File: src/rtl/alu_op_sequencer_if.sv
// Bus between the main control FSM (master) and the ALU op sequencer (slave):
// instruction fields, operands and start in; ALU code, status and M-op result out.
interface alu_op_sequencer_if #(parameter int XLEN = 32);
  logic [1:0]      ALUOp;
  logic [2:0]      funct3;
  logic [6:0]      funct7;
  logic [6:0]      opcode;
  logic [XLEN-1:0] operand_a;
  logic [XLEN-1:0] operand_b;
  logic            start;
  logic [3:0]      alu_ctrl;
  logic            is_muldiv;
  logic            illegal_op;
  logic            busy;
  logic            done;
  logic [XLEN-1:0] md_result;

  modport master (
    output ALUOp, funct3, funct7, opcode, operand_a, operand_b, start,
    input  alu_ctrl, is_muldiv, illegal_op, busy, done, md_result
  );

  modport slave (
    input  ALUOp, funct3, funct7, opcode, operand_a, operand_b, start,
    output alu_ctrl, is_muldiv, illegal_op, busy, done, md_result
  );
endinterface

File: src/rtl/alu_op_sequencer.sv
// ALU control decoder plus iterative RV32M/RV64M sequencer (shift-add multiply,
// restoring divide). Define ALU_SEQ_DIV_EN to build the divider and enable DIV/REM ops.
module alu_op_sequencer #(
  parameter int XLEN = 32
) (
  input  logic              clk,
  input  logic              rst_n,
  alu_op_sequencer_if.slave bus
);
  localparam int CW = $clog2(XLEN) + 1;

  localparam logic [3:0] A_ADD = 4'b0000, A_SUB = 4'b0001, A_SLL = 4'b0010,
                         A_SLT = 4'b0011, A_SLTU = 4'b0100, A_XOR = 4'b0101,
                         A_OR  = 4'b0110, A_AND = 4'b0111, A_SRL = 4'b1000,
                         A_SRA = 4'b1001;

  typedef enum logic [1:0] {S_IDLE = 2'd0, S_RUN = 2'd1, S_FIN = 2'd2} state_e;

  logic       mop_raw, mop_ok, illegal;
  logic [3:0] ctrl;

  always_comb begin
    mop_raw = (bus.ALUOp == 2'b10) && (bus.opcode == 7'b0110011) &&
              (bus.funct7 == 7'b0000001);
`ifdef ALU_SEQ_DIV_EN
    mop_ok  = mop_raw;
    illegal = 1'b0;
`else
    mop_ok  = mop_raw && !bus.funct3[2];
    illegal = mop_raw && bus.funct3[2];
`endif
    ctrl = A_ADD;
    case (bus.ALUOp)
      2'b01: ctrl = A_SUB;
      2'b10: begin
        // M-ops (supported or not) leave the ALU on ADD
        if (!mop_raw) begin
          case (bus.funct3)
            3'b000:  ctrl = (bus.funct7 == 7'b0100000 && bus.opcode[5]) ? A_SUB : A_ADD;
            3'b001:  ctrl = A_SLL;
            3'b010:  ctrl = A_SLT;
            3'b011:  ctrl = A_SLTU;
            3'b100:  ctrl = A_XOR;
            3'b101:  ctrl = (bus.funct7 == 7'b0100000) ? A_SRA : A_SRL;
            3'b110:  ctrl = A_OR;
            default: ctrl = A_AND;
          endcase
        end
      end
      default: ctrl = A_ADD;
    endcase
  end

  assign bus.alu_ctrl   = ctrl;
  assign bus.is_muldiv  = mop_ok;
  assign bus.illegal_op = illegal;

  state_e          state_q, state_d;
  logic [CW-1:0]   cnt_q, cnt_d;
  logic [2:0]      op_q, op_d;
  logic            neg_a_q, neg_a_d, neg_b_q, neg_b_d;
  logic [XLEN-1:0] acc_q, acc_d, lo_q, lo_d, mcand_q, mcand_d, res_q, res_d;
  logic            busy_q, busy_d, done_q, done_d;
`ifdef ALU_SEQ_DIV_EN
  logic            bzero_q, bzero_d;
`endif

  // operand magnitudes and signs captured at start
  logic            sgn_a, sgn_b, na, nb;
  logic [XLEN-1:0] abs_a, abs_b;

  always_comb begin
    sgn_a = (bus.funct3 == 3'b001) || (bus.funct3 == 3'b010) ||
            (bus.funct3 == 3'b100) || (bus.funct3 == 3'b110);
    sgn_b = (bus.funct3 == 3'b001) || (bus.funct3 == 3'b100) || (bus.funct3 == 3'b110);
    na    = sgn_a && bus.operand_a[XLEN-1];
    nb    = sgn_b && bus.operand_b[XLEN-1];
    abs_a = na ? -bus.operand_a : bus.operand_a;
    abs_b = nb ? -bus.operand_b : bus.operand_b;
  end

  // acc:lo is the product (high:low) for multiply, remainder:quotient for divide
  logic [XLEN:0]     mul_sum;
  logic [XLEN-1:0]   mul_acc, mul_lo, div_acc, div_lo, step_acc, step_lo;
  logic [2*XLEN-1:0] prod;
  logic [XLEN-1:0]   mul_res, div_res, fin_res;
`ifdef ALU_SEQ_DIV_EN
  logic [XLEN:0]     div_sh, div_diff;
  logic [XLEN-1:0]   quo, rem;
`endif

  always_comb begin
    mul_sum = {1'b0, acc_q} + (lo_q[0] ? {1'b0, mcand_q} : {(XLEN+1){1'b0}});
    mul_acc = mul_sum[XLEN:1];
    mul_lo  = {mul_sum[0], lo_q[XLEN-1:1]};
    prod    = {acc_q, lo_q};
    if (neg_a_q ^ neg_b_q) prod = -prod;
    mul_res = (op_q[1:0] == 2'b00) ? prod[XLEN-1:0] : prod[2*XLEN-1:XLEN];
`ifdef ALU_SEQ_DIV_EN
    div_sh   = {acc_q, lo_q[XLEN-1]};
    div_diff = div_sh - {1'b0, mcand_q};
    if (!div_diff[XLEN]) begin
      div_acc = div_diff[XLEN-1:0];
      div_lo  = {lo_q[XLEN-2:0], 1'b1};
    end else begin
      div_acc = div_sh[XLEN-1:0];
      div_lo  = {lo_q[XLEN-2:0], 1'b0};
    end
    quo = (neg_a_q ^ neg_b_q) ? -lo_q : lo_q;
    if (bzero_q) quo = '1;
    rem = neg_a_q ? -acc_q : acc_q;
    div_res = op_q[1] ? rem : quo;
`else
    div_acc = acc_q;
    div_lo  = lo_q;
    div_res = '0;
`endif
    step_acc = op_q[2] ? div_acc : mul_acc;
    step_lo  = op_q[2] ? div_lo  : mul_lo;
    fin_res  = op_q[2] ? div_res : mul_res;
  end

  always_comb begin
    state_d = state_q;
    cnt_d   = cnt_q;
    op_d    = op_q;
    neg_a_d = neg_a_q;
    neg_b_d = neg_b_q;
    acc_d   = acc_q;
    lo_d    = lo_q;
    mcand_d = mcand_q;
    res_d   = res_q;
    busy_d  = busy_q;
    done_d  = 1'b0;
`ifdef ALU_SEQ_DIV_EN
    bzero_d = bzero_q;
`endif
    case (state_q)
      S_IDLE: begin
        if (bus.start && mop_ok) begin
          state_d = S_RUN;
          cnt_d   = CW'(XLEN);
          op_d    = bus.funct3;
          neg_a_d = na;
          neg_b_d = nb;
          acc_d   = '0;
          lo_d    = abs_a;
          mcand_d = abs_b;
          busy_d  = 1'b1;
`ifdef ALU_SEQ_DIV_EN
          bzero_d = (bus.operand_b == '0);
`endif
        end
      end
      S_RUN: begin
        acc_d = step_acc;
        lo_d  = step_lo;
        cnt_d = cnt_q - CW'(1);
        if (cnt_q == CW'(1)) state_d = S_FIN;
      end
      S_FIN: begin
        res_d   = fin_res;
        done_d  = 1'b1;
        busy_d  = 1'b0;
        state_d = S_IDLE;
      end
      default: state_d = S_IDLE;
    endcase
  end

  always_ff @(posedge clk) begin
    if (!rst_n) begin
      state_q <= S_IDLE;
      cnt_q   <= '0;
      op_q    <= '0;
      neg_a_q <= 1'b0;
      neg_b_q <= 1'b0;
      acc_q   <= '0;
      lo_q    <= '0;
      mcand_q <= '0;
      res_q   <= '0;
      busy_q  <= 1'b0;
      done_q  <= 1'b0;
`ifdef ALU_SEQ_DIV_EN
      bzero_q <= 1'b0;
`endif
    end else begin
      state_q <= state_d;
      cnt_q   <= cnt_d;
      op_q    <= op_d;
      neg_a_q <= neg_a_d;
      neg_b_q <= neg_b_d;
      acc_q   <= acc_d;
      lo_q    <= lo_d;
      mcand_q <= mcand_d;
      res_q   <= res_d;
      busy_q  <= busy_d;
      done_q  <= done_d;
`ifdef ALU_SEQ_DIV_EN
      bzero_q <= bzero_d;
`endif
    end
  end

  assign bus.busy      = busy_q;
  assign bus.done      = done_q;
  assign bus.md_result = res_q;
endmodule
File: src/flat_wrapper.sv
// flat-port wrapper written by rule: the top's interface ports become plain ports
module alu_op_sequencer_flat 
#(
  parameter int XLEN = 32
)
  (clk, rst_n, bus_ALUOp, bus_funct3, bus_funct7, bus_opcode, bus_operand_a, bus_operand_b, bus_start, bus_alu_ctrl, bus_is_muldiv, bus_illegal_op, bus_busy, bus_done, bus_md_result);
  alu_op_sequencer_if #(.XLEN(XLEN)) bus_i ();
  input  logic clk;
  input  logic rst_n;
  input wire logic [$bits(bus_i.ALUOp)-1:0] bus_ALUOp;
  input wire logic [$bits(bus_i.funct3)-1:0] bus_funct3;
  input wire logic [$bits(bus_i.funct7)-1:0] bus_funct7;
  input wire logic [$bits(bus_i.opcode)-1:0] bus_opcode;
  input wire logic [$bits(bus_i.operand_a)-1:0] bus_operand_a;
  input wire logic [$bits(bus_i.operand_b)-1:0] bus_operand_b;
  input wire logic [$bits(bus_i.start)-1:0] bus_start;
  output wire logic [$bits(bus_i.alu_ctrl)-1:0] bus_alu_ctrl;
  output wire logic [$bits(bus_i.is_muldiv)-1:0] bus_is_muldiv;
  output wire logic [$bits(bus_i.illegal_op)-1:0] bus_illegal_op;
  output wire logic [$bits(bus_i.busy)-1:0] bus_busy;
  output wire logic [$bits(bus_i.done)-1:0] bus_done;
  output wire logic [$bits(bus_i.md_result)-1:0] bus_md_result;
  assign bus_i.ALUOp = bus_ALUOp;
  assign bus_i.funct3 = bus_funct3;
  assign bus_i.funct7 = bus_funct7;
  assign bus_i.opcode = bus_opcode;
  assign bus_i.operand_a = bus_operand_a;
  assign bus_i.operand_b = bus_operand_b;
  assign bus_i.start = bus_start;
  assign bus_alu_ctrl = bus_i.alu_ctrl;
  assign bus_is_muldiv = bus_i.is_muldiv;
  assign bus_illegal_op = bus_i.illegal_op;
  assign bus_busy = bus_i.busy;
  assign bus_done = bus_i.done;
  assign bus_md_result = bus_i.md_result;
  alu_op_sequencer #(.XLEN(XLEN)) u_core (.clk(clk), .rst_n(rst_n), .bus(bus_i));
endmodule
File: config.mk
export PLATFORM = asap7
export DESIGN_NAME = alu_op_sequencer_flat
export DESIGN_NICKNAME = d
export VERILOG_FILES = /design/src/rtl/alu_op_sequencer_if.sv /design/src/rtl/alu_op_sequencer.sv /design/src/flat_wrapper.sv
export SDC_FILE = /design/constraint.sdc
export NUM_CORES = 1
export LEC_CHECK = 0
export BUFFER_PORTS_ARGS = -buffer_cell BUFx2_ASAP7_75t_R
export CAP_MARGIN = 20
export CORE_ASPECT_RATIO = 1.1
export CORE_MARGIN = 1.5
export CORE_UTILIZATION = 40
export CORNER = BC
export CTS_CLUSTER_SIZE = 14
export DETAILED_ROUTE_END_ITERATION = 8
export PLACE_DENSITY_LB_ADDON = 0.25
export SETUP_SLACK_MARGIN = 10.0
export SLEW_MARGIN = 10
export SYNTH_ARGS = -nofsm -noshare
export SYNTH_HDL_FRONTEND = slang
export SYNTH_SLANG_ARGS = --single-unit
File: constraint.sdc
# times in ps, capacitances in fF
create_clock -name clk -period 560 [get_ports clk]
set_input_delay 28 -clock clk [delete_from_list [all_inputs] [get_ports clk]]
set_output_delay 28 -clock clk [all_outputs]
set_load 1 [all_outputs]
======== After elaboration in Yosys (flattened, before gate mapping) ========
Cells that the tools add are included.
W data, S select, Z words.
storage, ports and cells
  register bits ........................... 143
  output and inout port bits .............. 40
  word-level logic and storage cells ...... 83
cells by class
  add/subtract/negate cells ............... 5
  eq/ne operators ......................... 17
  mux-type cells .......................... 25
  bitwise logic cells ..................... 1
  reductions and logical operators ........ 24
operator list
  kind                   count
  $mux W32               9
  $pmux W32 S2           2
  $mux W64               1
  $neg A32 Y32           2
  $neg A64 Y64           1
  $add A32 B33 Y33       1
  $pmux W4 S7            1
  $eq A7 B6 Y1 const B   2
  $pmux W6 S2            1
  $eq A3 B3 Y1 const B   3
  $logic_and A1 B1 Y1    8
  $pmux W4 S2            1
  $reduce_and A2 Y1      4
  $eq A7 B1 Y1 const B   1
  $eq A3 B2 Y1 const B   2
  $eq A6 B1 Y1 const B   1
  $mux W6                1
  $sub A6 B1 Y6 const B  1
  $logic_or A1 B1 Y1     5
  $eq A2 B1 Y1 const B   2
  $eq A2 B2 Y1 const B   2
  $logic_not A2 Y1       2
  $mux W1                4
  $mux W2                2
  other kinds (11)       13

======== Longest topological paths before layout ========
Gate-level depths: netlist of the first run.
  depth after elaboration ................. 8
  mapped depth ............................ 17
  depth with buffers taken out ............ 12

======== Least setup slack after synthesis of the first run ========
No wires, ideal clock.
  kind .................................... register to register
  start ................................... register u_core.lo_q[0] (netlist: u_core.div_lo[0])
  end ..................................... register u_core.acc_q[25]
  library setup time ...................... 15.4 ps
  arrival time ............................ 421.3 ps
  data required time ...................... 544.6 ps
  setup slack ............................. 123.3 ps
  stages on the path, launching flop included .. 18
  buffers on the path ..................... 6
  clock period less this slack ............ 436.7 ps
  cell sequence ........................... DFFHQNx1 -> BUFx3 -> BUFx3 -> BUFx3 -> BUFx2 -> BUFx2 -> BUFx2 -> NOR2x1 -> FAx1 -> AO221x1 -> OA221x2 -> OA21x2 -> AO211x2 -> AO221x1 -> OR3x1 -> OA211x2 -> XNOR2x2 -> AO32x1
on the way
  longest elaborated chain between the ends .. 4
RTL lines
  what                      RTL line                 source
  start: declaration        alu_op_sequencer.sv:62   logic [XLEN-1:0] acc_q, acc_d, lo_q, lo_d, mcand_q, mcand_d, res_q, res_d;
  start signal: assignment  alu_op_sequencer.sv:194  lo_q <= lo_d;
  $mux W32                  alu_op_sequencer.sv:93   mul_sum = {1'b0, acc_q} + (lo_q[0] ? {1'b0, mcand_q} : {(XLEN+1){1'b0}});
  $add A32 B33 Y33          alu_op_sequencer.sv:93
  $mux W32                  alu_op_sequencer.sv:118  step_acc = op_q[2] ? div_acc : mul_acc;
  $pmux W32 S2              alu_op_sequencer.sv:138  case (state_q)
  end signal: assignment    alu_op_sequencer.sv:178  acc_q <= '0;
  end signal: assignment    alu_op_sequencer.sv:193  acc_q <= acc_d;
  end: declaration          alu_op_sequencer.sv:62
Every way passes these cells. The select of a mux whose other input is x is not followed.
A chain may end at the register's enable or synchronous reset.

======== Worst setup path in the final report of the first run ========
  start ................................... register u_core.lo_q[0] (netlist: u_core.div_lo[0])
  end ..................................... register u_core.acc_q[29]
The elaborated chain is that of the path after synthesis.

==> results of run 1 <==
-- power by group --
part	internal [W]	switching [W]
Clock	0.000338	0.000196
Combinational	0.0000527	0.0000399
Sequential	0.000386	0.00000000521
Total	0.000777	0.000236
-- worst paths after layout --
kind	start	end	slack (ps)	cells past startpoint
worst max-delay path	u_core.div_lo[0]	u_core.acc_q[29]	166	10
worst min-delay path	bus_operand_a[20]	u_core.div_lo[20]	2	4
worst max register to register	u_core.div_lo[0]	u_core.acc_q[29]	166	10
worst min register to register	u_core.bus.md_result[31]	u_core.bus.md_result[31]	41	1
-- through the flow --
stage | area (µm²) | worst slack [ps] | hold slack, ps | util
finish | 206 | 166 | 2.41 | 0.436
CTS | 206 | 183 | 0.0234 | 0.436
floorplan | 192 | 123 | 34.0 | -
global placement | 197 | 186 | 42.1 | 0.417
global route | 206 | 163 | 0.388 | 0.436
detailed placement | 197 | 184 | 41.5 | 0.417
-- worst max-delay path, stage by stage, from the launching register on --
cell and delay (ps):
DFFHQNx2 88, BUFx3 48, OR2x2 33, XNOR2x2 24, OA31x2 25, OR4x1 14
AND5x1 31, OA21x2 17, AND4x1 23, XOR2x2 25, AO32x1 17
-- what timing repair did --
item	4_1_cts	5_1_grt
endpoints found under the hold margin	13	0
gates resized for setup	0	0
hold buffers	22	0
-- logic make-up (layout without fill, tap and decap cells) --
kind of cell / Yosys count / after routing / share of synthesized area
and+or+nand+nor: 563 / 563 / 0.269
AOI/OAI and AO/OA: 468 / 468 / 0.270
buffers and inverters: 242 / 295 / 0.0762
xor gates and xnor gates: 188 / 188 / 0.157
DFF: 143 / 143 / 0.217
adders and majority gates: 15 / 15 / 0.0106
-- state kept, by name, indices dropped and copies added, names as in the netlist --
signal                count
u_core.acc_q             32
u_core.bus.busy           1
u_core.bus.done           1
u_core.bus.md_result     32
u_core.cnt_q              6
u_core.div_lo            32
u_core.mcand_q           32
u_core.neg_a_q            1
u_core.neg_b_q            1
u_core.op_q               3
u_core.state_q            2
-- layout make-up --
cell class              instances  share of cell area
clock inverters                 8             0.00587
clock buffers                  24              0.0316
well taps                     168              0.0237
multi-input cells            1234               0.658
repair buffers                156              0.0561
flip-flops and latches        143               0.202
inverters                     107              0.0227
-- cells in the mapped netlist, drive strengths merged, types with 19 or more instances --
cell / n / area, µm²
OA21: 111 / 11.3
AND3: 68 / 5.95
OR4: 24 / 2.48
AND4: 38 / 3.88
XNOR2: 133 / 21.3
OR3: 69 / 6.04
XOR2: 55 / 8.84
AO32: 59 / 6.88
AND5: 19 / 2.39
AO21: 120 / 10.5
NOR2: 68 / 5.95
OR2: 62 / 5.42
AND2: 93 / 8.14
NAND2: 108 / 9.45
BUF: 135 / 9.94
OAI21: 33 / 3.85
OA211: 75 / 8.75
INV: 107 / 4.68
DFFHQN: 143 / 41.7
AOI21: 26 / 3.03
-- placed cells by master (no fill, tap or decap), types with 12 or more instances in the layout --
master    count
AND2x2       93
AND3x1       68
AND4x1       38
AND5x1       18
AO21x1      120
AO32x1       59
AOI21x1      26
BUFx16f      16
BUFx2       148
DFFHQNx1    142
INVx1       107
MAJx2        14
NAND2x1     108
NOR2x1       68
OA211x2      75
OA21x2      111
OAI21x1      33
OAI22x1      12
OR2x2        62
OR3x1        69
OR4x1        22
XNOR2x2     133
XOR2x2       54
-- routing by layer --
metal  GRT usage  part of all wire  wire length [µm]
M2         0.225              0.42              2040
M4        0.0269             0.084               413
M5        0.0233             0.029               144
M3         0.179              0.47              2300
M6             0                 0                 0
M7             0                 0                 0
==> run_results.csv, run 1 <==
group,metric,value,unit
floorplan,fp.dieW,23.9,µm
routing,num_vias,14900,
placement,place_congestion,0.599,
timing,finalSetupViolCount,0,
clocking,cts_tree,"done",
routing,viasPerCell,8.12,
floorplan,start_util,0.406,
timing,fin_skew,7.28,ps
cells_and_area,diodes,0,
clocking,clock_sinks,143,
cells_and_area,seqCellArea,41.7,µm²
outcome,status,"complete, no violations",
global_routing,grt_usage,0.0933,
setup_path,worstPathRequired,609,ps
routing,drtIter0Drc,313,
clocking,cts-root-buf,"BUFx8",
synth,synth_seq_cells,143,
timing,fin_crit_sh,0.704,
power_and_ir_drop,ir_drop,2490,µV
synth,netlist_area,192,µm²
clocking,cts_setup_buffers,0,
synth,synthCells,1619,
placement,port_buffers,125,
timing,slew_headroom,0.319,
cells_and_area,fin_cells,1840,
timing,tightest_slew,218,ps
flow_run,cap_violations,0,
worst_hold_path,hp-class,"in -> reg",
cells_and_area,layout.nets,1746,
placement,placed_cells,1786,
floorplan,num_io_pins,126,
placement,dp_hpwl,3800,µm
synth,synth-async-reset-ratio,0,
routing,wl,4900,µm
global_routing,grt_max_degree,77,
synth,ys_warn_count,1,
setup_path,critical_path_peak_fanout,39,
routing,drt_pass1_iterations,6,
timing,rsz0062_at_grt,"false",
floorplan,die-area,621,µm²
power_and_ir_drop,power_density,4910,nW/µm²
global_routing,grt_pass1_wl,7320,µm
synth,ys_seq_area_frac,0.217,
clocking,clk_pin_slew,11,ps
timing,drv_slew,0,
clocking,clock_latency,63,ps
setup_path,criticalPathCategory,"reg -> reg",
timing,period_needed,394,ps
global_routing,grt-ovfl-total,0,
global_routing,grt_pass1_vias,13300,
routing,wl_per_cell,2.66,µm
clocking,cts_made_buffers,17,
routing,route.antenna.remaining_nets,0,
synth,synth_nets,1706,
power_and_ir_drop,p_leak,155,nW
timing,fin_setup_tns,0,ps
floorplan,core,473,µm²
floorplan,row_count,84,
cells_and_area,layout-drive-gt1-share,0.449,
floorplan,die_h,26.0,µm
timing,finalHoldViolations,0,
cells_and_area,multi_input_area,136,µm²
setup_path,crit_arrival,443,ps
cells_and_area,nFillCells,2437,
clocking,cts_buffer_depth,2,
timing,max_freq,2.54,GHz
clocking,htreeDepth,4,
synth,syn_avg_cell_area,0.119,µm²
cells_and_area,area_growth,7.43,%
power_and_ir_drop,finalPower,0.00101,W
setup_path,endpoint_kind,"flip-flop",
setup_path,cp-start-kind,"flip-flop",
synth,synth.distinct_cells,40,
routing,drc_errors,0,
synth,synthFlopType,"DFFHQNx1",
Note: power is estimated with default switching activity, not from simulation.
==> inputs of run 2 (changes only) <==
==> constraint.sdc (replaced) <==
# times in ps, capacitances in fF
create_clock -name clk -period 400 [get_ports clk]
set_input_delay 20 -clock clk [delete_from_list [all_inputs] [get_ports clk]]
set_output_delay 20 -clock clk [all_outputs]
set_load 1 [all_outputs]
==> run_results.csv, run 2 (same netlist as run 1, synthesis figures left out) <==
group,metric,value,unit
routing,drc_errors,0,
global_routing,grt_pass1_wl,7310,µm
placement,dp_hpwl,3780,µm
setup_path,r2r_start,"u_core.div_lo[0]",
clocking,ctsHoldBuffers,62,
setup_path,critical_path_peak_fanout,63,
timing,fin_skew,8.03,ps
routing,wl_per_cell,2.57,µm
timing,fin_crit_sh,0.912,
setup_path,worstRegToRegCells,10,
clocking,cts_setup_buffers,0,
timing,max_freq,2.74,GHz
cells_and_area,final_area,210,µm²
setup_path,r2r_setup_slack,35,ps
floorplan,die_h,26.0,µm
cells_and_area,layout_common_cells,"189 x BUFx2, 142 x DFFHQNx1, 133 x XNOR2x2, 120 x AO21x1, 111 x OA21x2",
routing,viasPerCell,8.04,
timing,fin_setup_tns,0,ps
power_and_ir_drop,ir_drop,4500,µV
setup_path,endpoint_kind,"flip-flop",
clocking,cts_made_buffers,17,
placement,place_congestion,0.588,
power_and_ir_drop,intPower,0.00112,W
floorplan,row_count,84,
global_routing,grt-ovfl-total,0,
power_and_ir_drop,power.switching,0.000334,W
cells_and_area,layout.nets,1796,
power_and_ir_drop,pwr-share-clk,0.532,
power_and_ir_drop,seq_power_share,0.372,
global_routing,grt_usage,0.0928,
clocking,cts-root-buf,"BUFx8",
setup_path,worstPathRequired,455,ps
setup_path,slowest_delay,59,ps
timing,slew_headroom,0.447,
clocking,cts_resized,0,
timing,rsz0062_at_grt,"false",
timing,finalHoldViolations,0,
cells_and_area,area_growth,9.60,%
placement,place_area,198,µm²
routing,wl,4860,µm
routing,route.antenna.remaining_nets,0,
setup_path,path_delay_family,"compound AO/OA/AOI/OAI gates",
timing,drv_slew,0,
cells_and_area,diodes,0,
setup_path,crit_arrival,420,ps
cells_and_area,nFillCells,2372,
power_and_ir_drop,power_frac_comb,0.096,
routing,drt_pass1_iterations,4,
clocking,cts_buffer_depth,2,
setup_path,criticalPathCategory,"reg -> reg",
setup_path,cp.depth,10,
timing,hold_slack,5.20,ps
clocking,htreeDepth,4,
setup_path,r2r-end,"u_core.acc_q[30]",
timing,period_needed,365,ps
global_routing,grt_pass1_vias,13500,
global_routing,grt_max_degree,64,
power_and_ir_drop,p_leak,158,nW
setup_path,crit_slowest_cell,"DFFHQNx2",
clocking,clk_pin_slew,10,ps
floorplan,fp.dieW,23.9,µm
setup_path,cp_num_buf_inv,1,
floorplan,start_util,0.406,
timing,finalSetupViolCount,0,
cells_and_area,layout-drive-gt1-share,0.465,
worst_hold_path,hp-class,"in -> reg",
timing,tightest_slew,177,ps
setup_path,cp_cell_sequence,"BUFx6f > NOR2x1 > XNOR2x2 > AO32x1 > AO21x1 > AO32x1 > AOI21x1 > OA211x2 > XNOR2x2 > AO32x1",
cells_and_area,final_common_cell,"BUFx2",
floorplan,die-area,621,µm²
setup_path,crit_end,"u_core.acc_q[30]",
cells_and_area,seqCellArea,41.7,µm²
power_and_ir_drop,switching_share,0.230,
routing,num_vias,15200,
floorplan,num_io_pins,126,
cells_and_area,multi_input_area,136,µm²
setup_path,setup.worst_path.start,"u_core.div_lo[0]",
power_and_ir_drop,power_density,6910,nW/µm²
flow_run,cap_violations,0,
clocking,clock_sinks,143,
outcome,status,"complete, no violations",
setup_path,cpMostUsedCell,"AO32x1",
floorplan,core,473,µm²
clocking,cts_tree,"done",
setup_path,cp-start-kind,"flip-flop",
placement,port_buffers,125,
clocking,clock_latency,63,ps
routing,drtIter0Drc,448,
[run 2: changes by cell type in the layout (fill, tap and decap cells not counted)]
| cell | before | now |
|---|---|---|
| NOR2x2 | 0 | 1 |
| INVx3 | 3 | 1 |
| CKINVDCx6p67 | 1 | 0 |
| INVx6 | 1 | 2 |
| BUFx3 | 8 | 16 |
| BUFx2 | 148 | 189 |
| BUFx4f | 4 | 2 |
| BUFx6f | 1 | 3 |
| NOR2x1 | 68 | 67 |
| CKINVDCx5p33 | 1 | 2 |
| BUFx24 | 1 | 2 |
[run 2: worst min-delay path by stage]
| stage | start | end | slack [ps] | cells after the start |
|---|---|---|---|---|
| global route | bus_start | u_core.mcand_q[21] | 2 | 4 |
| finish | bus_operand_a[23] | u_core.div_lo[23] | 5 | 5 |
| floorplan | bus_operand_b[29] | u_core.mcand_q[31] | 27 | 2 |
| detailed placement | u_core.bus.md_result[31] | u_core.bus.md_result[31] | 39 | 1 |
| CTS | bus_operand_b[19] | u_core.mcand_q[19] | 1 | 5 |
| global placement | u_core.bus.md_result[31] | u_core.bus.md_result[31] | 38 | 1 |
[run 2: power by group through the flow]
stage                     clock (W)  sequential [W]  combinational (W)
after floorplan                   0        0.000557          0.0000906
after global placement            0        0.000557           0.000126
after detailed placement          0        0.000557           0.000127
after CTS                  0.000779        0.000541           0.000141
after global routing       0.000800        0.000540           0.000146
final                      0.000773        0.000541           0.000140
[run 2: per-layer routing]
| metal | wire length, µm | global-route usage | share of wire |
|---|---|---|---|
| M4 | 406 | 0.0201 | 0.084 |
| M5 | 132 | 0.0232 | 0.027 |
| M2 | 2000 | 0.226 | 0.41 |
| M3 | 2310 | 0.181 | 0.48 |
| M7 | 0 | 0 | 0 |
| M6 | 5 | 0 | 0.0010 |
[run 2: tightest hold or removal path, delay by kind of cell]
family          cells  cell delay (ps)
buf+inv             2               23
xor+xnor            1               16
compound gates      1               13
simple gates        1                5
[run 2: final cells by class]
class | count | share of cell area
Tap cell | 168 | 0.0233
Clock buffer | 24 | 0.0323
Clock inverter | 7 | 0.00547
Sequential cell | 143 | 0.198
Inverter | 107 | 0.0222
Timing Repair Buffer | 206 | 0.0735
Multi-Input combinational cell | 1234 | 0.645
[run 2: through the flow]
step | util | setup slack (ps) | std cells | total power (W)
6_report | 0.445 | 35.1 | 1889 | 0.00145
5_1_grt | 0.445 | 41.0 | 1889 | 0.00149
4_1_cts | 0.445 | 50.2 | 1889 | 0.00146
3_5_place_dp | 0.419 | 50.6 | 1796 | 0.000684
3_3_place_gp | 0.419 | 52.4 | 1796 | 0.000683
2_1_floorplan | - | 10.2 | 1619 | 0.000647
==> inputs of run 3 (changes only) <==
--- a/config.mk
+++ b/config.mk
@@ -8,7 +8,6 @@
 export BUFFER_PORTS_ARGS = -buffer_cell BUFx2_ASAP7_75t_R
 export CAP_MARGIN = 20
 export CORE_ASPECT_RATIO = 1.1
-export CORE_MARGIN = 1.5
 export CORE_UTILIZATION = 40
 export CORNER = BC
 export CTS_CLUSTER_SIZE = 14
==> run_results.csv, run 3 (same netlist as run 1, synthesis figures left out) <==
group,metric,value,unit
cells_and_area,nFillCells,2458,
routing,num_vias,15200,
placement,place_ws,48.3,ps
global_routing,grt_max_degree,91,
setup_path,r2r-end,"u_core.acc_q[29]",
floorplan,num_io_pins,126,
timing,finalHoldViolations,0,
placement,dp_hpwl,3720,µm
clocking,htreeDepth,4,
global_routing,grt-ovfl-total,0,
setup_path,worstRegToRegCells,10,
cells_and_area,area_growth,10.0,%
routing,drc_errors,0,
timing,slew_headroom,0.309,
power_and_ir_drop,power_density,7020,nW/µm²
outcome,status,"complete, no violations",
floorplan,fp.dieW,22.9,µm
cells_and_area,multi_input_area,136,µm²
setup_path,cp-start-kind,"flip-flop",
floorplan,die_h,25.0,µm
floorplan,start_util,0.406,
floorplan,core,473,µm²
timing,worst_slack,17.4,ps
cells_and_area,final_common_cell,"BUFx2",
flow_run,cap_violations,0,
routing,drt_pass1_iterations,4,
timing,period_needed,383,ps
clocking,clock_latency,68,ps
cells_and_area,seqCellArea,41.7,µm²
setup_path,crit_end,"u_core.acc_q[29]",
timing,drv_slew,0,
timing,finalSetupViolCount,0,
global_routing,grt_pass1_wl,7290,µm
cells_and_area,layout-drive-gt1-share,0.465,
setup_path,worstPathRequired,446,ps
setup_path,endpoint_kind,"flip-flop",
routing,drtIter0Drc,364,
timing,max_freq,2.61,GHz
timing,rsz0062_at_grt,"false",
setup_path,setup.worst_path.start,"u_core.div_lo[0]",
routing,wl_per_cell,2.57,µm
clocking,clock_sinks,143,
power_and_ir_drop,p_leak,160,nW
setup_path,criticalPathCategory,"reg -> reg",
routing,wl,4850,µm
setup_path,crit_arrival,428,ps
worst_hold_path,min_delay_path_depth,5,
clocking,cts_tree,"done",
power_and_ir_drop,ir_drop,3640,µV
routing,route.m4.wl,373,µm
setup_path,r2r_setup_slack,17,ps
cells_and_area,layout_common_cells,"188 x BUFx2, 142 x DFFHQNx1, 133 x XNOR2x2, 120 x AO21x1, 111 x OA21x2",
timing,fin_skew,15.9,ps
timing,fin_crit_sh,0.956,
cells_and_area,diodes,0,
setup_path,critical_path_peak_fanout,90,
worst_hold_path,hp-class,"in -> reg",
routing,viasPerCell,8.02,
placement,port_buffers,125,
timing,fin_setup_tns,0,ps
routing,wl_m3,2330,µm
clocking,cts_made_buffers,17,
clocking,cts_buffer_depth,2,
floorplan,row_count,84,
clocking,cts-root-buf,"BUFx8",
timing,tightest_slew,221,ps
global_routing,grt_pass1_vias,13700,
floorplan,die-area,572,µm²
routing,wl_m2,2040,µm
placement,place_congestion,0.597,
routing,route.antenna.remaining_nets,0,
cells_and_area,layout.nets,1797,
clocking,clk_pin_slew,12,ps
global_routing,grt_usage,0.101,
setup_path,r2r_start,"u_core.div_lo[0]",
[run 3: cell count changes in the layout (fill, tap and decap cells not counted)]
cell    change
BUFx24      +1
INVx3       +1
BUFx12      +3
BUFx4f      -2
BUFx2       -1
INVx6       -2
INVx5       +1
[run 3: layout make-up]
cell class | instances | share of cell area
clock inverters | 7 | 0.00518
flip-flops and latches | 143 | 0.197
multi-input cells | 1234 | 0.643
well taps | 168 | 0.0232
clock buffers | 24 | 0.0340
inverters | 107 | 0.0222
repair buffers | 207 | 0.0753
[run 3: metrics by stage]
stage,hold slack [ps],area (µm²),power [W],std cells,util
after floorplan,27.4,193,0.000647,1619,-
after global routing,0.137,211,0.00151,1890,0.447
after global placement,38.4,198,0.000683,1795,0.419
after CTS,0.742,211,0.00149,1886,0.446
after detailed placement,38.3,198,0.000684,1795,0.419
final,2.86,211,0.00148,1890,0.447
[run 3: worst max-delay path, stage by stage, from the launching register on]
cell      delay (ps)
DFFHQNx2          49
BUFx24            26
OR2x2             41
XNOR2x2           24
OA31x2            25
OR4x1             14
AND5x1            30
OA21x2            16
AND4x1            23
XOR2x2            25
AO32x1            17
[run 3: routing by layer]
metal	GRT usage	vias up	part of all wire
M1	-	5874	-
M2	0.238	8392	0.42
M3	0.202	786	0.48
M4	0.0274	103	0.077
M5	0.0226	0	0.022
M6	0	0	0
M7	0	-	0
[run 3: power by group]
part            switching, W  total, W  internal, W
combinational      0.0000582  0.000140    0.0000814
clock               0.000270  0.000803     0.000533
sequential     0.00000000650  0.000541     0.000541
total               0.000329   0.00148      0.00115
[run 3: timing repair]
| item | 4_1_cts | 5_1_grt |
|---|---|---|
| endpoints found under the setup margin | 0 | 7 |
| endpoints found under the hold margin | 45 | 2 |
| resized for setup | 0 | 0 |
| hold buffers | 60 | 2 |
| setup buffers | 0 | 2 |
[run 3: worst min-delay path by stage]
| stage | slack [ps] | end | startpoint |
|---|---|---|---|
| after floorplan | 27 | u_core.mcand_q[31] | bus_operand_b[29] |
| after global placement | 38 | u_core.bus.md_result[31] | u_core.bus.md_result[31] |
| after detailed placement | 38 | u_core.bus.md_result[31] | u_core.bus.md_result[31] |
| after CTS | 0.7 | u_core.mcand_q[5] | bus_operand_b[31] |
| after global routing | 0.1 | u_core.div_lo[22] | bus_operand_a[22] |
| final | 3 | u_core.div_lo[22] | bus_operand_a[22] |
